==> src/rtl/apb_master_bridge_if.sv <==
`default_nettype none
// ============================================================================
// Module   : apb_master_bridge_if
// Purpose  : Bundles the command port, response port and APB4 requester bus of
//            apb_master_bridge.
// Ports    : (interface signals)
//            cmd_*  - command handshake and payload (valid/ready)
//            rsp_*  - response handshake and payload (valid/ready)
//            busy   - bridge has work queued or in flight
//            p*     - APB4 bus (psel, penable, pwrite, paddr, pwdata, pstrb,
//                     pprot, prdata, pready, pslverr)
// Modports : master - the bridge's view; slave - the view of whatever
//            surrounds it (command source, response sink and APB completer).
// Revision : 1.0 - initial release
// ============================================================================
interface apb_master_bridge_if #(
  parameter int ADDR_WIDTH = 32,
  parameter int DATA_WIDTH = 32
);
  localparam int STRB_WIDTH = DATA_WIDTH / 8;

  logic                  cmd_valid;
  logic                  cmd_ready;
  logic                  cmd_write;
  logic [ADDR_WIDTH-1:0] cmd_addr;
  logic [DATA_WIDTH-1:0] cmd_wdata;
  logic [STRB_WIDTH-1:0] cmd_strb;
  logic [2:0]            cmd_prot;

  logic                  rsp_valid;
  logic                  rsp_ready;
  logic [DATA_WIDTH-1:0] rsp_rdata;
  logic                  rsp_err;
  logic                  rsp_timeout;

  logic                  busy;

  logic                  psel;
  logic                  penable;
  logic                  pwrite;
  logic [ADDR_WIDTH-1:0] paddr;
  logic [DATA_WIDTH-1:0] pwdata;
  logic [STRB_WIDTH-1:0] pstrb;
  logic [2:0]            pprot;
  logic [DATA_WIDTH-1:0] prdata;
  logic                  pready;
  logic                  pslverr;

  modport master (
    input  cmd_valid, cmd_write, cmd_addr, cmd_wdata, cmd_strb, cmd_prot,
    output cmd_ready,
    output rsp_valid, rsp_rdata, rsp_err, rsp_timeout,
    input  rsp_ready,
    output busy,
    output psel, penable, pwrite, paddr, pwdata, pstrb, pprot,
    input  prdata, pready, pslverr
  );

  modport slave (
    output cmd_valid, cmd_write, cmd_addr, cmd_wdata, cmd_strb, cmd_prot,
    input  cmd_ready,
    input  rsp_valid, rsp_rdata, rsp_err, rsp_timeout,
    output rsp_ready,
    input  busy,
    input  psel, penable, pwrite, paddr, pwdata, pstrb, pprot,
    output prdata, pready, pslverr
  );
endinterface
`default_nettype wire

==> src/rtl/apb_master_bridge.sv <==
`default_nettype none
// ============================================================================
// Module   : apb_master_bridge
// Purpose  : APB4 requester. Commands are queued in a FIFO and executed one at
//            a time as SETUP/ACCESS transfers; each produces one response
//            (read data, error flag, timeout flag) held until consumed.
// Ports    : pclk     - APB clock, rising edge
//            preset_n - asynchronous active-low reset
//            bus      - apb_master_bridge_if.master (command, response, busy
//                       and APB signals)
// Params   : ADDR_WIDTH, DATA_WIDTH (8/16/32), FIFO_DEPTH (power of 2, >=2),
//            TIMEOUT_CYCLES (ACCESS cycles with pready low before abort,
//            0 disables the timeout)
// Revision : 1.0 - initial release
// ============================================================================
module apb_master_bridge #(
  parameter int ADDR_WIDTH     = 32,
  parameter int DATA_WIDTH     = 32,
  parameter int FIFO_DEPTH     = 4,
  parameter int TIMEOUT_CYCLES = 256
) (
  input  wire logic             pclk,
  input  wire logic             preset_n,
  apb_master_bridge_if.master   bus
);
  localparam int STRB_WIDTH = DATA_WIDTH / 8;
  localparam int c_PTR_W    = $clog2(FIFO_DEPTH);
  localparam int c_TMO_W    = (TIMEOUT_CYCLES < 2) ? 1 : $clog2(TIMEOUT_CYCLES + 1);
  localparam logic [c_PTR_W:0]   c_FULL     = (c_PTR_W + 1)'(FIFO_DEPTH);
  localparam logic [c_TMO_W-1:0] c_TMO_LAST =
    (TIMEOUT_CYCLES > 0) ? c_TMO_W'(TIMEOUT_CYCLES - 1) : '0;

  typedef enum logic [1:0] {
    S_IDLE   = 2'd0,
    S_SETUP  = 2'd1,
    S_ACCESS = 2'd2
  } state_t;

  // Command FIFO storage (no reset needed: validity is tracked by r_count)
  logic                  r_fifo_write [FIFO_DEPTH];
  logic [ADDR_WIDTH-1:0] r_fifo_addr  [FIFO_DEPTH];
  logic [DATA_WIDTH-1:0] r_fifo_wdata [FIFO_DEPTH];
  logic [STRB_WIDTH-1:0] r_fifo_strb  [FIFO_DEPTH];
  logic [2:0]            r_fifo_prot  [FIFO_DEPTH];

  logic [c_PTR_W-1:0]    r_wr_ptr, r_rd_ptr;
  logic [c_PTR_W:0]      r_count, w_count_nxt;
  logic                  r_cmd_ready;

  state_t                r_state, w_state_nxt;
  logic [c_TMO_W-1:0]    r_tmo_cnt;

  logic                  r_pwrite;
  logic [ADDR_WIDTH-1:0] r_paddr;
  logic [DATA_WIDTH-1:0] r_pwdata;
  logic [STRB_WIDTH-1:0] r_pstrb;
  logic [2:0]            r_pprot;

  logic                  r_rsp_valid, r_rsp_err, r_rsp_timeout;
  logic [DATA_WIDTH-1:0] r_rsp_rdata;

  logic w_push, w_pop, w_done, w_abort, w_tmo_hit, w_psel, w_penable;

  assign w_push    = bus.cmd_valid && r_cmd_ready;
  assign w_tmo_hit = (TIMEOUT_CYCLES != 0) && (r_tmo_cnt == c_TMO_LAST);

  // ---------------------------------------------------------------- FSM
  always_ff @(posedge pclk or negedge preset_n) begin
    if (!preset_n) r_state <= S_IDLE;
    else           r_state <= w_state_nxt;
  end

  always_comb begin
    w_state_nxt = r_state;
    w_pop       = 1'b0;
    w_done      = 1'b0;
    w_abort     = 1'b0;
    w_psel      = 1'b0;
    w_penable   = 1'b0;
    case (r_state)
      S_IDLE: begin
        // Launch only when the response slot is free (or freed this cycle)
        if ((r_count != '0) && (!r_rsp_valid || bus.rsp_ready)) begin
          w_pop       = 1'b1;
          w_state_nxt = S_SETUP;
        end
      end
      S_SETUP: begin
        w_psel      = 1'b1;
        w_state_nxt = S_ACCESS;
      end
      S_ACCESS: begin
        w_psel    = 1'b1;
        w_penable = 1'b1;
        if (bus.pready) begin
          w_done      = 1'b1;
          w_state_nxt = S_IDLE;
        end else if (w_tmo_hit) begin
          w_abort     = 1'b1;
          w_state_nxt = S_IDLE;
        end
      end
      default: w_state_nxt = S_IDLE;
    endcase
  end

  // ---------------------------------------------------------------- FIFO level
  always_comb begin
    w_count_nxt = r_count;
    if (w_push && !w_pop)      w_count_nxt = r_count + 1'b1;
    else if (!w_push && w_pop) w_count_nxt = r_count - 1'b1;
  end

  always_ff @(posedge pclk) begin
    if (w_push) begin
      r_fifo_write[r_wr_ptr] <= bus.cmd_write;
      r_fifo_addr [r_wr_ptr] <= bus.cmd_addr;
      r_fifo_wdata[r_wr_ptr] <= bus.cmd_wdata;
      r_fifo_strb [r_wr_ptr] <= bus.cmd_strb;
      r_fifo_prot [r_wr_ptr] <= bus.cmd_prot;
    end
  end

  // ---------------------------------------------------------------- datapath
  always_ff @(posedge pclk or negedge preset_n) begin
    if (!preset_n) begin
      r_wr_ptr      <= '0;
      r_rd_ptr      <= '0;
      r_count       <= '0;
      r_cmd_ready   <= 1'b0;
      r_tmo_cnt     <= '0;
      r_pwrite      <= 1'b0;
      r_paddr       <= '0;
      r_pwdata      <= '0;
      r_pstrb       <= '0;
      r_pprot       <= '0;
      r_rsp_valid   <= 1'b0;
      r_rsp_err     <= 1'b0;
      r_rsp_timeout <= 1'b0;
      r_rsp_rdata   <= '0;
    end else begin
      if (w_push) r_wr_ptr <= r_wr_ptr + 1'b1;
      if (w_pop)  r_rd_ptr <= r_rd_ptr + 1'b1;
      r_count     <= w_count_nxt;
      // Registered so that it is low throughout reset and rises one edge later
      r_cmd_ready <= (w_count_nxt != c_FULL);

      if (w_pop) begin
        r_pwrite <= r_fifo_write[r_rd_ptr];
        r_paddr  <= r_fifo_addr[r_rd_ptr];
        r_pwdata <= r_fifo_write[r_rd_ptr] ? r_fifo_wdata[r_rd_ptr] : '0;
        r_pstrb  <= r_fifo_write[r_rd_ptr] ? r_fifo_strb[r_rd_ptr]  : '0;
        r_pprot  <= r_fifo_prot[r_rd_ptr];
      end

      if (r_state == S_SETUP)
        r_tmo_cnt <= '0;
      else if ((r_state == S_ACCESS) && !bus.pready && !w_tmo_hit)
        r_tmo_cnt <= r_tmo_cnt + 1'b1;

      // A completion reloads the response even if it is consumed this cycle
      if (w_done || w_abort) begin
        r_rsp_valid   <= 1'b1;
        r_rsp_err     <= w_done ? bus.pslverr : 1'b1;
        r_rsp_timeout <= w_abort;
        r_rsp_rdata   <= (w_done && !r_pwrite) ? bus.prdata : '0;
      end else if (r_rsp_valid && bus.rsp_ready) begin
        r_rsp_valid   <= 1'b0;
        r_rsp_err     <= 1'b0;
        r_rsp_timeout <= 1'b0;
        r_rsp_rdata   <= '0;
      end
    end
  end

  // ---------------------------------------------------------------- outputs
  assign bus.cmd_ready   = r_cmd_ready;
  assign bus.rsp_valid   = r_rsp_valid;
  assign bus.rsp_rdata   = r_rsp_rdata;
  assign bus.rsp_err     = r_rsp_err;
  assign bus.rsp_timeout = r_rsp_timeout;
  assign bus.busy        = (r_state != S_IDLE) || (r_count != '0);
  assign bus.psel        = w_psel;
  assign bus.penable     = w_penable;
  assign bus.pwrite      = r_pwrite;
  assign bus.paddr       = r_paddr;
  assign bus.pwdata      = r_pwdata;
  assign bus.pstrb       = r_pstrb;
  assign bus.pprot       = r_pprot;

endmodule
`default_nettype wire

==> src/flat_wrapper.sv <==
// flat-port wrapper written by rule: the top's interface ports become plain ports
module apb_master_bridge_flat 
#(
  parameter int ADDR_WIDTH     = 32,
  parameter int DATA_WIDTH     = 32,
  parameter int FIFO_DEPTH     = 4,
  parameter int TIMEOUT_CYCLES = 256
)
  (pclk, preset_n, bus_cmd_valid, bus_cmd_write, bus_cmd_addr, bus_cmd_wdata, bus_cmd_strb, bus_cmd_prot, bus_cmd_ready, bus_rsp_valid, bus_rsp_rdata, bus_rsp_err, bus_rsp_timeout, bus_rsp_ready, bus_busy, bus_psel, bus_penable, bus_pwrite, bus_paddr, bus_pwdata, bus_pstrb, bus_pprot, bus_prdata, bus_pready, bus_pslverr);
  apb_master_bridge_if #(.ADDR_WIDTH(ADDR_WIDTH), .DATA_WIDTH(DATA_WIDTH)) bus_i ();
  input  wire logic pclk;
  input  wire logic preset_n;
  input wire logic [$bits(bus_i.cmd_valid)-1:0] bus_cmd_valid;
  input wire logic [$bits(bus_i.cmd_write)-1:0] bus_cmd_write;
  input wire logic [$bits(bus_i.cmd_addr)-1:0] bus_cmd_addr;
  input wire logic [$bits(bus_i.cmd_wdata)-1:0] bus_cmd_wdata;
  input wire logic [$bits(bus_i.cmd_strb)-1:0] bus_cmd_strb;
  input wire logic [$bits(bus_i.cmd_prot)-1:0] bus_cmd_prot;
  output wire logic [$bits(bus_i.cmd_ready)-1:0] bus_cmd_ready;
  output wire logic [$bits(bus_i.rsp_valid)-1:0] bus_rsp_valid;
  output wire logic [$bits(bus_i.rsp_rdata)-1:0] bus_rsp_rdata;
  output wire logic [$bits(bus_i.rsp_err)-1:0] bus_rsp_err;
  output wire logic [$bits(bus_i.rsp_timeout)-1:0] bus_rsp_timeout;
  input wire logic [$bits(bus_i.rsp_ready)-1:0] bus_rsp_ready;
  output wire logic [$bits(bus_i.busy)-1:0] bus_busy;
  output wire logic [$bits(bus_i.psel)-1:0] bus_psel;
  output wire logic [$bits(bus_i.penable)-1:0] bus_penable;
  output wire logic [$bits(bus_i.pwrite)-1:0] bus_pwrite;
  output wire logic [$bits(bus_i.paddr)-1:0] bus_paddr;
  output wire logic [$bits(bus_i.pwdata)-1:0] bus_pwdata;
  output wire logic [$bits(bus_i.pstrb)-1:0] bus_pstrb;
  output wire logic [$bits(bus_i.pprot)-1:0] bus_pprot;
  input wire logic [$bits(bus_i.prdata)-1:0] bus_prdata;
  input wire logic [$bits(bus_i.pready)-1:0] bus_pready;
  input wire logic [$bits(bus_i.pslverr)-1:0] bus_pslverr;
  assign bus_i.cmd_valid = bus_cmd_valid;
  assign bus_i.cmd_write = bus_cmd_write;
  assign bus_i.cmd_addr = bus_cmd_addr;
  assign bus_i.cmd_wdata = bus_cmd_wdata;
  assign bus_i.cmd_strb = bus_cmd_strb;
  assign bus_i.cmd_prot = bus_cmd_prot;
  assign bus_cmd_ready = bus_i.cmd_ready;
  assign bus_rsp_valid = bus_i.rsp_valid;
  assign bus_rsp_rdata = bus_i.rsp_rdata;
  assign bus_rsp_err = bus_i.rsp_err;
  assign bus_rsp_timeout = bus_i.rsp_timeout;
  assign bus_i.rsp_ready = bus_rsp_ready;
  assign bus_busy = bus_i.busy;
  assign bus_psel = bus_i.psel;
  assign bus_penable = bus_i.penable;
  assign bus_pwrite = bus_i.pwrite;
  assign bus_paddr = bus_i.paddr;
  assign bus_pwdata = bus_i.pwdata;
  assign bus_pstrb = bus_i.pstrb;
  assign bus_pprot = bus_i.pprot;
  assign bus_i.prdata = bus_prdata;
  assign bus_i.pready = bus_pready;
  assign bus_i.pslverr = bus_pslverr;
  apb_master_bridge #(.ADDR_WIDTH(ADDR_WIDTH), .DATA_WIDTH(DATA_WIDTH), .FIFO_DEPTH(FIFO_DEPTH), .TIMEOUT_CYCLES(TIMEOUT_CYCLES)) u_core (.pclk(pclk), .preset_n(preset_n), .bus(bus_i));
endmodule
==> config.mk <==
export PLATFORM = ihp-sg13g2
export DESIGN_NAME = apb_master_bridge_flat
export DESIGN_NICKNAME = d
export VERILOG_FILES = /design/src/rtl/apb_master_bridge_if.sv /design/src/rtl/apb_master_bridge.sv /design/src/flat_wrapper.sv
export SDC_FILE = /design/constraint.sdc
export NUM_CORES = 1
export LEC_CHECK = 0
export ABC_AREA = 1
export BUFFER_PORTS_ARGS = -buffer_cell sg13g2_buf_2
export CORE_MARGIN = 20
export CORE_UTILIZATION = 54
export CTS_CLUSTER_DIAMETER = 150
export DETAILED_ROUTE_END_ITERATION = 16
export PLACE_DENSITY = 0.84
export SYNTH_ARGS = -nofsm -noshare
export SYNTH_HDL_FRONTEND = slang
export SYNTH_SLANG_ARGS = --single-unit
==> constraint.sdc <==
create_clock -name pclk -period 2.55 [get_ports pclk]
set_clock_uncertainty 0.15 [all_clocks]
set_input_delay 0.51 -clock pclk [delete_from_list [all_inputs] [get_ports pclk]]
set_output_delay 0.51 -clock pclk [all_outputs]
set_load 0.01 [all_outputs]
# ---- Word level (Yosys, flattened, before mapping)
# Memory sizes are Yosys's and may differ from the RTL's. A register that Yosys moved wholly into a read port is not among the register bits.
# Cells that the tools add are included.
dict set report totals {
  ff_bits 91
  latchBits 0
  ram_bits 288
  rom_bits 0
  word_cells 84
  mem_count 5
}
# name words width read_ports rd_clocked_by_memory_dff wr line_no
set memory_table {}
lappend memory_table {u_core.r_fifo_addr 4 32 1 1 1 apb_master_bridge.sv:41} ;# logic [ADDR_WIDTH-1:0] r_fifo_addr [FIFO_DEPTH];
lappend memory_table {u_core.r_fifo_wdata 4 32 1 0 1 apb_master_bridge.sv:42} ;# logic [DATA_WIDTH-1:0] r_fifo_wdata [FIFO_DEPTH];
lappend memory_table {u_core.r_fifo_strb 4 4 1 0 1 apb_master_bridge.sv:43} ;# logic [STRB_WIDTH-1:0] r_fifo_strb [FIFO_DEPTH];
lappend memory_table {u_core.r_fifo_prot 4 3 1 1 1 apb_master_bridge.sv:44} ;# logic [2:0] r_fifo_prot [FIFO_DEPTH];
lappend memory_table {u_core.r_fifo_write 4 1 1 0 1 apb_master_bridge.sv:40} ;# logic r_fifo_write [FIFO_DEPTH];
dict set report op_classes {
  addsub 5
  mul 0
  div_mod_pow 0
  n_lt_le_gt_ge 0
  eq_ne 6
  shift 0
  mux 29
  n_bitwise 0
  n_reduce_logical 26
}
# cell n
set op_table {}
lappend op_table {{32-bit two-way mux} 4}
lappend op_table {{9-bit two-way mux} 2}
lappend op_table {{1-bit two-way mux} 16}
lappend op_table {{9-bit by 1-bit adder with 9-bit output, second input constant} 1}
lappend op_table {{9-bit by 8-bit == test with 1-bit output, second input constant} 1}
lappend op_table {{1-bit logical AND} 8}
lappend op_table {{1-bit logical NOT} 8}
lappend op_table {{2-bit two-way mux} 3}
lappend op_table {{3-bit two-way mux} 2}
lappend op_table {{2-bit one-hot mux with 3 select lines} 1}
lappend op_table {{2-bit nonzero test} 3}
lappend op_table {{2-bit by 1-bit adder with 2-bit output, second input constant} 2}
lappend op_table {{4-bit two-way mux} 1}
lappend op_table {{3-bit by 1-bit adder with 3-bit output, second input constant} 1}
lappend op_table {{1-bit logical OR} 3}
lappend op_table {{3-bit by 2-bit != test with 1-bit output, second input constant} 1}
lappend op_table {{3-bit != test, second input constant} 1}
lappend op_table {{3-bit nonzero test} 1}
lappend op_table {{3-bit by 1-bit subtractor with 3-bit output, second input constant} 1}
lappend op_table {{2-bit by 1-bit == test with 1-bit output, second input constant} 1}
lappend op_table {{2-bit == test, second input constant} 1}
lappend op_table {{2-bit logical NOT} 1}
lappend op_table {{2-bit by 1-bit != test with 1-bit output, second input constant} 1}
lappend op_table {{2-bit AND reduction} 1}
lappend op_table {{2-bit OR reduction} 1}

# ---- Depth between registers and ports, before layout
# Gate-level depths: netlist of the first run.
dict set report logic_depth {
  word_depth 9
  mapped_depth 11
  mapped_depth_nobuf 10
}

# ---- Least setup slack after synthesis of the first run
# OpenSTA, ideal clock, no wires.
dict set report synth_path {
  kind {in2reg}
  startpoint {in bus_pready}
  endpoint {reg u_core.r_rsp_rdata[23] (netlist: u_core.bus.rsp_rdata[23])}
  setup_ns 0.120
  arrival_ns 1.114
  required_time_ns 2.280
  slack_ns 1.165
  stages 6
  cell_sequence {nor3_2 nand4_1 buf_4 buf_4 nand4_1 nand2_1}
}
dict set report synth_via {
  elab_chain_cells 5
  elab_cells_between_ends 9
}
# element line_no
set synth_lines {}
lappend synth_lines {{start: declaration} flat_wrapper.sv:34} ;# input wire logic [$bits(bus_i.pready)-1:0] bus_pready;
lappend synth_lines {{1-bit two-way mux} apb_master_bridge.sv:95} ;# if (bus.pready) begin
lappend synth_lines {{1-bit two-way mux} apb_master_bridge.sv:80} ;# case (r_state)
lappend synth_lines {{1-bit logical AND} apb_master_bridge.sv:166} ;# r_rsp_rdata <= (w_done && !r_pwrite) ? bus.prdata : '0;
lappend synth_lines {{32-bit two-way mux} apb_master_bridge.sv:166}
lappend synth_lines {{32-bit two-way mux} apb_master_bridge.sv:162} ;# if (w_done || w_abort) begin
lappend synth_lines {{end signal: assignment} apb_master_bridge.sv:166}
lappend synth_lines {{end: declaration} apb_master_bridge.sv:60} ;# logic [DATA_WIDTH-1:0] r_rsp_rdata;
# Several ways; a longest one is shown, not always the timed one.
# A chain may end at the register's enable or synchronous reset.

# ---- Final worst setup path of the first run
dict set report layout_path {
  startpoint {reg u_core.r_rd_ptr[0]}
  endpoint {reg u_core.r_pwdata[4] (netlist: u_core.bus.pwdata[4])}
}
dict set report layout_via {
  elab_chain_cells 2
  elab_cells_between_ends 3
}
# element line_no
set layout_lines {}
lappend layout_lines {{start: declaration} apb_master_bridge.sv:46} ;# logic [c_PTR_W-1:0] r_wr_ptr, r_rd_ptr;
lappend layout_lines {{start signal: assignment} apb_master_bridge.sv:143} ;# if (w_pop) r_rd_ptr <= r_rd_ptr + 1'b1;
lappend layout_lines {{memory 4 x 32 bit / memory 4 x 1 bit (equally long branches)} --}
lappend layout_lines {{32-bit two-way mux (*)} apb_master_bridge.sv:151} ;# r_pwdata <= r_fifo_write[r_rd_ptr] ? r_fifo_wdata[r_rd_ptr] : '0;
lappend layout_lines {{end signal: assignment} apb_master_bridge.sv:151}
lappend layout_lines {{end: declaration} apb_master_bridge.sv:55} ;# logic [DATA_WIDTH-1:0] r_pwdata;
# Mark *: on every way between the ends. The rest lies on a longest branch, timed or not.

==> results of run 1 <==
[layout make-up]
cell class | count | area, um^2 | area share
Timing Repair Buffer | 470 | 3900 | 0.0956
Multi-Input combinational cell | 1267 | 10800 | 0.265
Inverter | 171 | 942 | 0.0231
Tie cell | 288 | 2090 | 0.0512
Clock inverter | 1 | 7.26 | 0.000178
Sequential cell | 414 | 20300 | 0.497
Clock buffer | 65 | 2750 | 0.0675
[logic make-up after synthesis]
group	count (synthesis)
compound gates	620
xor+xnor	10
buf+inv	315
flops	414
other cells	1
simple gates	637
[Yosys cell counts (all sizes together)]
library cell    n  area, um^2
nand2         560        4080
dfrbpq        414       20300
o21ai         401        3640
inv           171         942
a21oi         147        1330
buf           144        1470
nand4          39         425
a21o           36         457
a22oi          36         391
nor2           15         116
nand3          10        90.7
xnor2           7         102
nand2b          4        36.3
nor3            4        50.8
nor2b           3        27.2
xor2            3        43.5
nand3b          1        12.7
or2             1        9.07
tiehi           1        7.26
[metal layers]
| metal | GRT usage | routed length, um |
|---|---|---|
| Metal5 | 0 | 16 |
| Metal4 | 0.00481 | 2860 |
| Metal3 | 0.155 | 28200 |
| Metal2 | 0.273 | 37500 |
[registers in the layout, summed over array words and instances (netlist names)]
signal                  flops
u_core.bus.cmd_ready        1
u_core.bus.paddr           32
u_core.bus.pprot            3
u_core.bus.pstrb            4
u_core.bus.pwdata          32
u_core.bus.pwrite           1
u_core.bus.rsp_err          1
u_core.bus.rsp_rdata       32
u_core.bus.rsp_timeout      1
u_core.bus.rsp_valid        1
u_core.r_count              3
u_core.r_fifo_addr        128
u_core.r_fifo_prot         12
u_core.r_fifo_strb         16
u_core.r_fifo_wdata       128
u_core.r_fifo_write         4
u_core.r_rd_ptr             2
u_core.r_state              2
u_core.r_tmo_cnt            9
u_core.r_wr_ptr             2
[worst reg2reg max path, delay by kind of cell (launching register included)]
family	cells	stage delay (ps)
simple gates	3	340
compound gates	3	270
buf+inv	3	670
flops	1	250
[through the flow]
step	hold slack, ps	instance area, um^2	util	power, W	setup WS (ps)
after floorplan	112	35600	-	0.0177	1170
after global placement	125	38000	0.622	0.0196	623
after detailed placement	132	38000	0.622	0.0201	506
after CTS	140	40800	0.668	0.0254	743
after global routing	148	40800	0.668	0.0266	582
final	138	40800	0.668	0.0254	747
[power breakdown]
part | internal, W | total [W] | switching [W]
clock network | 0.00343 | 0.00527 | 0.00184
registers | 0.0128 | 0.0139 | 0.00104
logic | 0.00229 | 0.00628 | 0.00399
total | 0.0185 | 0.0254 | 0.00687
[layout by cell type (no fill, tap or decap)]
cell      count
nor2b_1       3
a21oi_1     147
nand2_2       4
xor2_1        3
buf_2       236
nor3_1        2
buf_4         4
tiehi       288
a21o_1       36
dfrbpq_1    414
or2_1         1
inv_4         1
nand3_1      10
xnor2_1       7
nor3_2        2
nand3b_1      1
buf_1       228
o21ai_1     401
a22oi_1      36
buf_16       56
nand2_1     556
inv_1       167
nand4_1      39
inv_2         4
nand2b_1      4
nor2_2        2
buf_8        11
nor2_1       13
[final timing paths]
check / end / slack [ps] / cells after the start
worst max-delay path: u_core.bus.pwdata[4] / 750 / 9
worst min-delay path: u_core.r_fifo_wdata[0][18] / 140 / 2
worst max register to register: u_core.bus.pwdata[4] / 750 / 9
worst min register to register: u_core.r_fifo_wdata[0][18] / 140 / 2
max in group asynchronous: u_core.bus.rsp_rdata[28] / 1250 / 4
min in group asynchronous: u_core.bus.rsp_rdata[6] / 420 / 2
==> impl_metrics.csv, run 1 <==
group,metric,value,unit
run_status,outcome,"finished, final reports clean",
route,ant_nets,0,
worst_hold_path,hold_path_class,"reg2reg",
route,drtPass1Iterations,5,
sta,setup_tns,0,ps
setup_path,setup.worst_path.start,"u_core.r_rd_ptr[0]",
setup_path,crit_buf_inv,3,
place,dpl.hpwl,53.0,mm
power,power_per_cell_area,623,mW/mm^2
place,gp_congestion,0.537,
route,viasPerCell,5.83,
sta,setup_violations,0,
cts,clk_latency,330,ps
logic_synthesis,synth_compound_gate_area_share,0.174,
logic_synthesis,yosysSeqAreaShare,0.605,
cts,cts_resized,0,
logic_synthesis,ys_warn_count,1,
cts,clkTransAtPathRegs,30,ps
cts,postCtsSetupBuffers,0,
setup_path,cp_max_fo,8,
setup_path,path_cells,"buf_1, nand2_1, o21ai_1, a21oi_1, nor2_2, buf_1, buf_1, nand2_1, o21ai_1",
cts,cts_max_path_buffers,3,
setup_path,critPathLaunchType,"flip-flop",
logic_synthesis,ys_types,27,
die,die_w,289,um
sta,worst_slew_pin_slew,431,ps
die,num_tap_cells,0,
die,die_y,289,um
global_route,grt_use_total,0.105,
global_route,grt_overflow,0,
sta,finalCritPeriodShare,0.707,
setup_path,critPathCaptureType,"flip-flop",
final_layout,fillCellCount,2920,
route,vias,15600,
sta,min_period,1800,ps
cts,hold_buffers,0,
sta,fanout_violations,0,
route,wl,68.6,mm
setup_path,critPathKind,"reg2reg",
sta,drv_slew,0,
place,io_buffers,220,
power,p_leak,1530,nW
cts,htreeDepth,3,
setup_path,crit_path_top_delay_cell,"dfrbpq_1",
die,start_util,0.549,
die,dieArea,0.0836,mm^2
route,drt_iter0_markers,893,
global_route,first_global_vias,15818,
cts,clock-sinks,414,
sta,hold_violations,0,
route,drc,0,
final_layout,n_antenna_cell,0,
setup_path,worstPathRequired,2600,ps
global_route,grt_pass1_wl,107,mm
final_layout,finalNonFillerCells,2676,
die,ios,221,
logic_synthesis,netlist_area,0.0335,mm^2
logic_synthesis,synth_xor_area_frac,0.00433,
final_layout,drive_gt1_frac,0.120,
sta,rsz0062_at_grt,"no",
setup_path,critPathTopFamily,"buffers and inverters",
cts,root_buffer,"buf_8",
logic_synthesis,synth_comb_area_leader,"compound AO/OA/AOI/OAI gates",
logic_synthesis,syn_avg_cell_area,16.8,um^2
final_layout,layout.nets,2783,
job,cap_violations,0,
route,wl_per_cell,25.6,um
cts,cts_tree,"done",
place,dpl.cell_count,2610,
setup_path,max_stage_delay,250,ps
setup_path,crit_arrival,1850,ps
die,num_rows,65,
logic_synthesis,syn_inst,1997,
die,core,0.0611,mm^2
global_route,grt_max_degree,9,
sta,slew_headroom,0.828,
setup_path,r2r-start,"u_core.r_rd_ptr[0]",
logic_synthesis,yosys.area_share.simple,0.145,
sta,fmax,555,MHz
cts,cts_made_buffers,61,
setup_path,cp_common_cell,"buf_1",
worst_hold_path,min-delay-start,"u_core.r_fifo_wdata[0][18]",
global_route,antenna_found_initial,0,
logic_synthesis,synth_seq_cells,414,
logic_synthesis,synthMuxAreaShare,0,
final_layout,layout-area-overhead-vs-synth,21.7,%
power,ir_drop,0.0114,V
Note: power is estimated with default switching activity, not from simulation.
==> run 2: changes to the inputs <==
- clock period: 2.55 -> 1.8 ns (I/O delays scaled with it)
==> impl_metrics.csv, run 2 (synthesis gave the netlist of run 1 again) <==
group,metric,value,unit
global_route,grt_use_total,0.103,
route,wl_per_cell,25.0,um
sta,finalCritPeriodShare,0.880,
power,p_switching,0.00967,W
die,num_rows,65,
job,cap_violations,0,
cts,root_buffer,"buf_8",
setup_path,crit_buf_inv,4,
power,p_comb_frac,0.250,
sta,fanout_violations,0,
sta,hold_violations,0,
route,drt_iter0_markers,1069,
setup_path,crit_arrival,1620,ps
setup_path,cp_common_cell,"nand2_1",
route,drtPass1Iterations,5,
global_route,first_global_vias,15690,
die,num_tap_cells,0,
place,io_buffers,220,
cts,clkTransAtPathRegs,30,ps
route,ant_nets,0,
setup_path,max_stage_delay,200,ps
sta,finalWorstSetupSlack,216,ps
final_layout,top_regs,"u_core.r_fifo_addr (128), u_core.r_fifo_wdata (128)",
sta,drv_slew,0,
die,core,0.0611,mm^2
sta,worst_slew_pin_slew,327,ps
global_route,grt_pass1_wl,106,mm
final_layout,final_common_cell,"nand2_1",
power,total_power,0.0361,W
route,vias,15523,
cts,clk_latency,340,ps
final_layout,drive_gt1_frac,0.132,
cts,cts_max_path_buffers,3,
setup_path,worstPathRequired,1840,ps
route,drc,0,
global_route,grt_overflow,0,
power,clockPowerShare,0.207,
power,p_int,0.0264,W
power,swShare,0.268,
power,power_per_cell_area,881,mW/mm^2
cts,postCtsSetupBuffers,0,
worst_hold_path,hold_path_class,"in2reg",
setup_path,path_cells,"inv_1, nand2_1, nor2_1, nand2_1, buf_1, nor2_2, buf_4, buf_1, nand2_1, o21ai_1",
route,wl,67.2,mm
die,ios,221,
cts,htreeDepth,3,
cts,hold_buffers,0,
cts,clock-sinks,414,
final_layout,layout-area-overhead-vs-synth,22.3,%
setup_path,critPathKind,"reg2reg",
cts,cts_made_buffers,61,
route,viasPerCell,5.78,
die,die_w,289,um
final_layout,final_cell_mix,"nand2_1, dfrbpq_1, o21ai_1, tiehi, buf_2",
die,die_y,289,um
power,p_leak,1540,nW
global_route,antenna_found_initial,0,
place,dpl.hpwl,52.4,mm
sta,setup_violations,0,
sta,min_period,1580,ps
sta,setup_tns,0,ps
final_layout,layout.nets,2791,
sta,rsz0062_at_grt,"no",
setup_path,crit_path_top_delay_cell,"dfrbpq_1",
setup_path,critPathCaptureType,"flip-flop",
place,place_ws,110,ps
cts,cts_resized,0,
setup_path,cp_max_fo,8,
power,ir_drop,0.0240,V
die,dieArea,0.0836,mm^2
setup_path,critPathTopFamily,"buffers and inverters",
die,start_util,0.549,
run_status,outcome,"finished, final reports clean",
sta,slew_headroom,0.869,
final_layout,n_antenna_cell,0,
cts,cts_tree,"done",
setup_path,critPathLaunchType,"flip-flop",
sta,fmax,631,MHz
global_route,grt_max_degree,9,
power,pwr-share-seq,0.543,
place,gp_congestion,0.534,
==> run 2: cell count changes in the layout (fill, tap and decap cells not counted), sizes merged <==
cell,delta
buf,+8
==> run 2: metrics by stage <==
step / instances / area [um^2] / util / hold WS [ps]
floorplan: 2284 / 35600 / - / 112
global placement: 2618 / 38200 / 0.626 / 126
detailed placement: 2618 / 38200 / 0.626 / 132
CTS: 2684 / 41000 / 0.671 / 18.7
global route: 2684 / 41000 / 0.671 / 16.2
finish: 2684 / 41000 / 0.671 / 45.9
==> run 2: cell type report <==
type	instances	area [um^2]
Clock buffer	65	2750
Timing Repair Buffer	478	4100
Inverter	171	942
Tie cell	288	2090
Fill cell	2834	20100
Multi-Input combinational cell	1267	10800
Sequential cell	414	20300
Clock inverter	1	7.26
==> run 2: per-layer routing <==
| metal | track usage | vias to the layer above | wire [um] |
|---|---|---|---|
| Metal5 | 0 | - | 25 |
| Metal4 | 0.00292 | 6 | 3010 |
| Metal3 | 0.158 | 485 | 28600 |
| Metal2 | 0.264 | 7048 | 35600 |
| Metal1 | - | 7984 | - |
==> run 2: power by group through the flow <==
stage | Sequential [W] | Clock (W) | Combinational (W)
finish | 0.0196 | 0.00747 | 0.00901
global route | 0.0199 | 0.00779 | 0.0102
CTS | 0.0196 | 0.00749 | 0.00899
detailed placement | 0.0197 | 0 | 0.00888
global placement | 0.0195 | 0 | 0.00845
floorplan | 0.0194 | 0 | 0.00572
==> run 2: path summary, 6_finish.rpt <==
kind                                          startpoint                       end  slack [ps]  depth (start not counted)
min in group asynchronous                       preset_n      u_core.bus.pwdata[3]         330                          2
worst max register to register         u_core.r_state[0]       u_core.bus.pstrb[1]         220                         10
max in group asynchronous                       preset_n  u_core.bus.rsp_rdata[17]         750                          3
worst min register to register  u_core.r_fifo_strb[0][1]  u_core.r_fifo_strb[0][1]         140                          2
worst max-delay path                   u_core.r_state[0]       u_core.bus.pstrb[1]         220                         10
worst min-delay path                      bus_prdata[31]  u_core.bus.rsp_rdata[31]          50                          3
==> run 2: worst register-to-register path, stage delays in order (launching register included) <==
cell	delay, ps
dfrbpq_1	200
inv_1	60
nand2_1	80
nor2_1	60
nand2_1	180
buf_1	140
nor2_2	100
buf_4	150
buf_1	160
nand2_1	90
o21ai_1	60
==> run 3: changes to the inputs <==
- clock period: 1.8 -> 1.81 ns (I/O delays scaled with it)
==> impl_metrics.csv, run 3 (synthesis gave the netlist of run 1 again) <==
group,metric,value,unit
setup_path,critPathLaunchType,"flip-flop",
route,wl_per_cell,25.0,um
die,ios,221,
final_layout,regArea,0.0203,mm^2
cts,clk_latency,340,ps
setup_path,worstRegToRegCells,7,
route,drt_iter0_markers,868,
final_layout,drive_gt1_frac,0.126,
die,dieArea,0.0836,mm^2
sta,min_period,1610,ps
cts,clock-sinks,414,
cts,cts_max_path_buffers,3,
cts,htreeDepth,3,
route,drtPass1Iterations,5,
setup_path,crit_arrival,1660,ps
final_layout,finalNonFillerCells,2683,
cts,hold_buffers,0,
place,placed_area,0.0382,mm^2
final_layout,final_area,0.0410,mm^2
route,wl,67.2,mm
cts,cts_resized,0,
power,clockPowerShare,0.207,
setup_path,cp_max_fo,8,
final_layout,final_cell_mix,"nand2_1, dfrbpq_1, o21ai_1, tiehi, buf_2",
place,dpl.cell_count,2617,
route,dr_wl_metal3,28.2,mm
sta,setup_violations,0,
power,ir_drop,0.0212,V
final_layout,fillCellCount,2888,
sta,drv_slew,0,
place,gp_congestion,0.540,
die,die_y,289,um
final_layout,layout-area-overhead-vs-synth,22.3,%
power,swShare,0.268,
final_layout,final_common_cell,"nand2_1",
power,p_comb_frac,0.249,
die,die_w,289,um
cts,postCtsSetupBuffers,0,
setup_path,r2r_slack,200,ps
route,drt-metal2-wl,36.2,mm
final_layout,multiInputGateArea,0.0108,mm^2
power,power_per_cell_area,874,mW/mm^2
sta,worst_slew_pin_slew,261,ps
global_route,first_global_vias,15677,
die,start_util,0.549,
sta,rsz0062_at_grt,"no",
route,route.metal4.wl,2.80,mm
setup_path,critPathKind,"reg2reg",
final_layout,top_regs,"u_core.r_fifo_addr (128), u_core.r_fifo_wdata (128)",
power,p_int,0.0262,W
worst_hold_path,hold_path_class,"in2reg",
die,core,0.0611,mm^2
route,vias,15447,
run_status,outcome,"finished, final reports clean",
cts,root_buffer,"buf_8",
cts,cts_tree,"done",
sta,finalCritPeriodShare,0.889,
sta,slew_headroom,0.896,
cts,cts_made_buffers,61,
sta,fanout_violations,0,
power,p_leak,1530,nW
sta,hold_violations,0,
setup_path,critPathCaptureType,"flip-flop",
route,viasPerCell,5.76,
final_layout,layout.nets,2790,
global_route,grt_overflow,0,
setup_path,worstPathRequired,1860,ps
die,num_tap_cells,0,
global_route,grt_max_degree,9,
route,highest-signal-layer,"Metal5",
route,ant_nets,0,
global_route,grt_pass1_wl,105,mm
global_route,antenna_found_initial,0,
global_route,grt_use_total,0.103,
final_layout,n_antenna_cell,0,
sta,setup_tns,0,ps
die,num_rows,65,
power,p_switching,0.00960,W
place,dpl.hpwl,52.0,mm
cts,clkTransAtPathRegs,30,ps
power,pwr-share-seq,0.544,
sta,fmax,621,MHz
route,drc,0,
job,cap_violations,0,
place,io_buffers,220,
worst_hold_path,whs_path_depth,3,
-- run 3: changes by cell type in the layout (fill, tap and decap cells not counted) --
cell / change
buf_1: +15
buf_2: -22
buf_4: +6
-- run 3: worst paths after layout --
| path | from | to |
|---|---|---|
| hold / removal | bus_prdata[19] | u_core.bus.rsp_rdata[19] |
| max in group asynchronous | preset_n | u_core.bus.rsp_rdata[28] |
| min in group asynchronous | preset_n | u_core.bus.pwdata[4] |
| setup reg to reg | u_core.r_count[1] | u_core.bus.pwdata[0] |
| hold reg to reg | u_core.r_fifo_wdata[0][28] | u_core.r_fifo_wdata[0][28] |
| setup / recovery | u_core.r_count[1] | u_core.bus.pwdata[0] |
-- run 3: worst max-delay path, stage by stage (launching register included) --
cell and delay [ps]:
dfrbpq_1 180, inv_1 80, nand3_1 220, nand2_1 220, inv_2 160, buf_1 160, buf_1 180, o21ai_1 130
-- run 3: power by group through the flow --
stage	Clock (W)	Sequential (W)	Combinational [W]
global placement	0	0.0194	0.00838
floorplan	0	0.0193	0.00568
global route	0.00775	0.0198	0.0100
detailed placement	0	0.0196	0.00878
finish	0.00741	0.0195	0.00893
CTS	0.00745	0.0195	0.00890
-- run 3: per-layer routing --
layer   track usage  up-vias
Metal5            0        -
Metal1            -     7983
Metal2        0.262     7050
Metal3        0.155      411
Metal4      0.00624        3
-- run 3: final cells by class --
cell class / instances / share of cell area
Timing Repair Buffer: 477 / 0.0999
Sequential cell: 414 / 0.495
Clock buffer: 65 / 0.0672
Inverter: 171 / 0.0230
Multi-Input combinational cell: 1267 / 0.264
Tie cell: 288 / 0.0510
Clock inverter: 1 / 0.000177
-- run 3: per-stage QoR --
step,hold slack [ps],util,setup slack [ps],power (W)
after floorplan,112,-,573,0.0250
after global placement,127,0.626,191,0.0278
after detailed placement,131,0.626,136,0.0283
after CTS,20.6,0.671,191,0.0358
after global routing,9.58,0.671,111,0.0375
final,49.5,0.671,201,0.0358
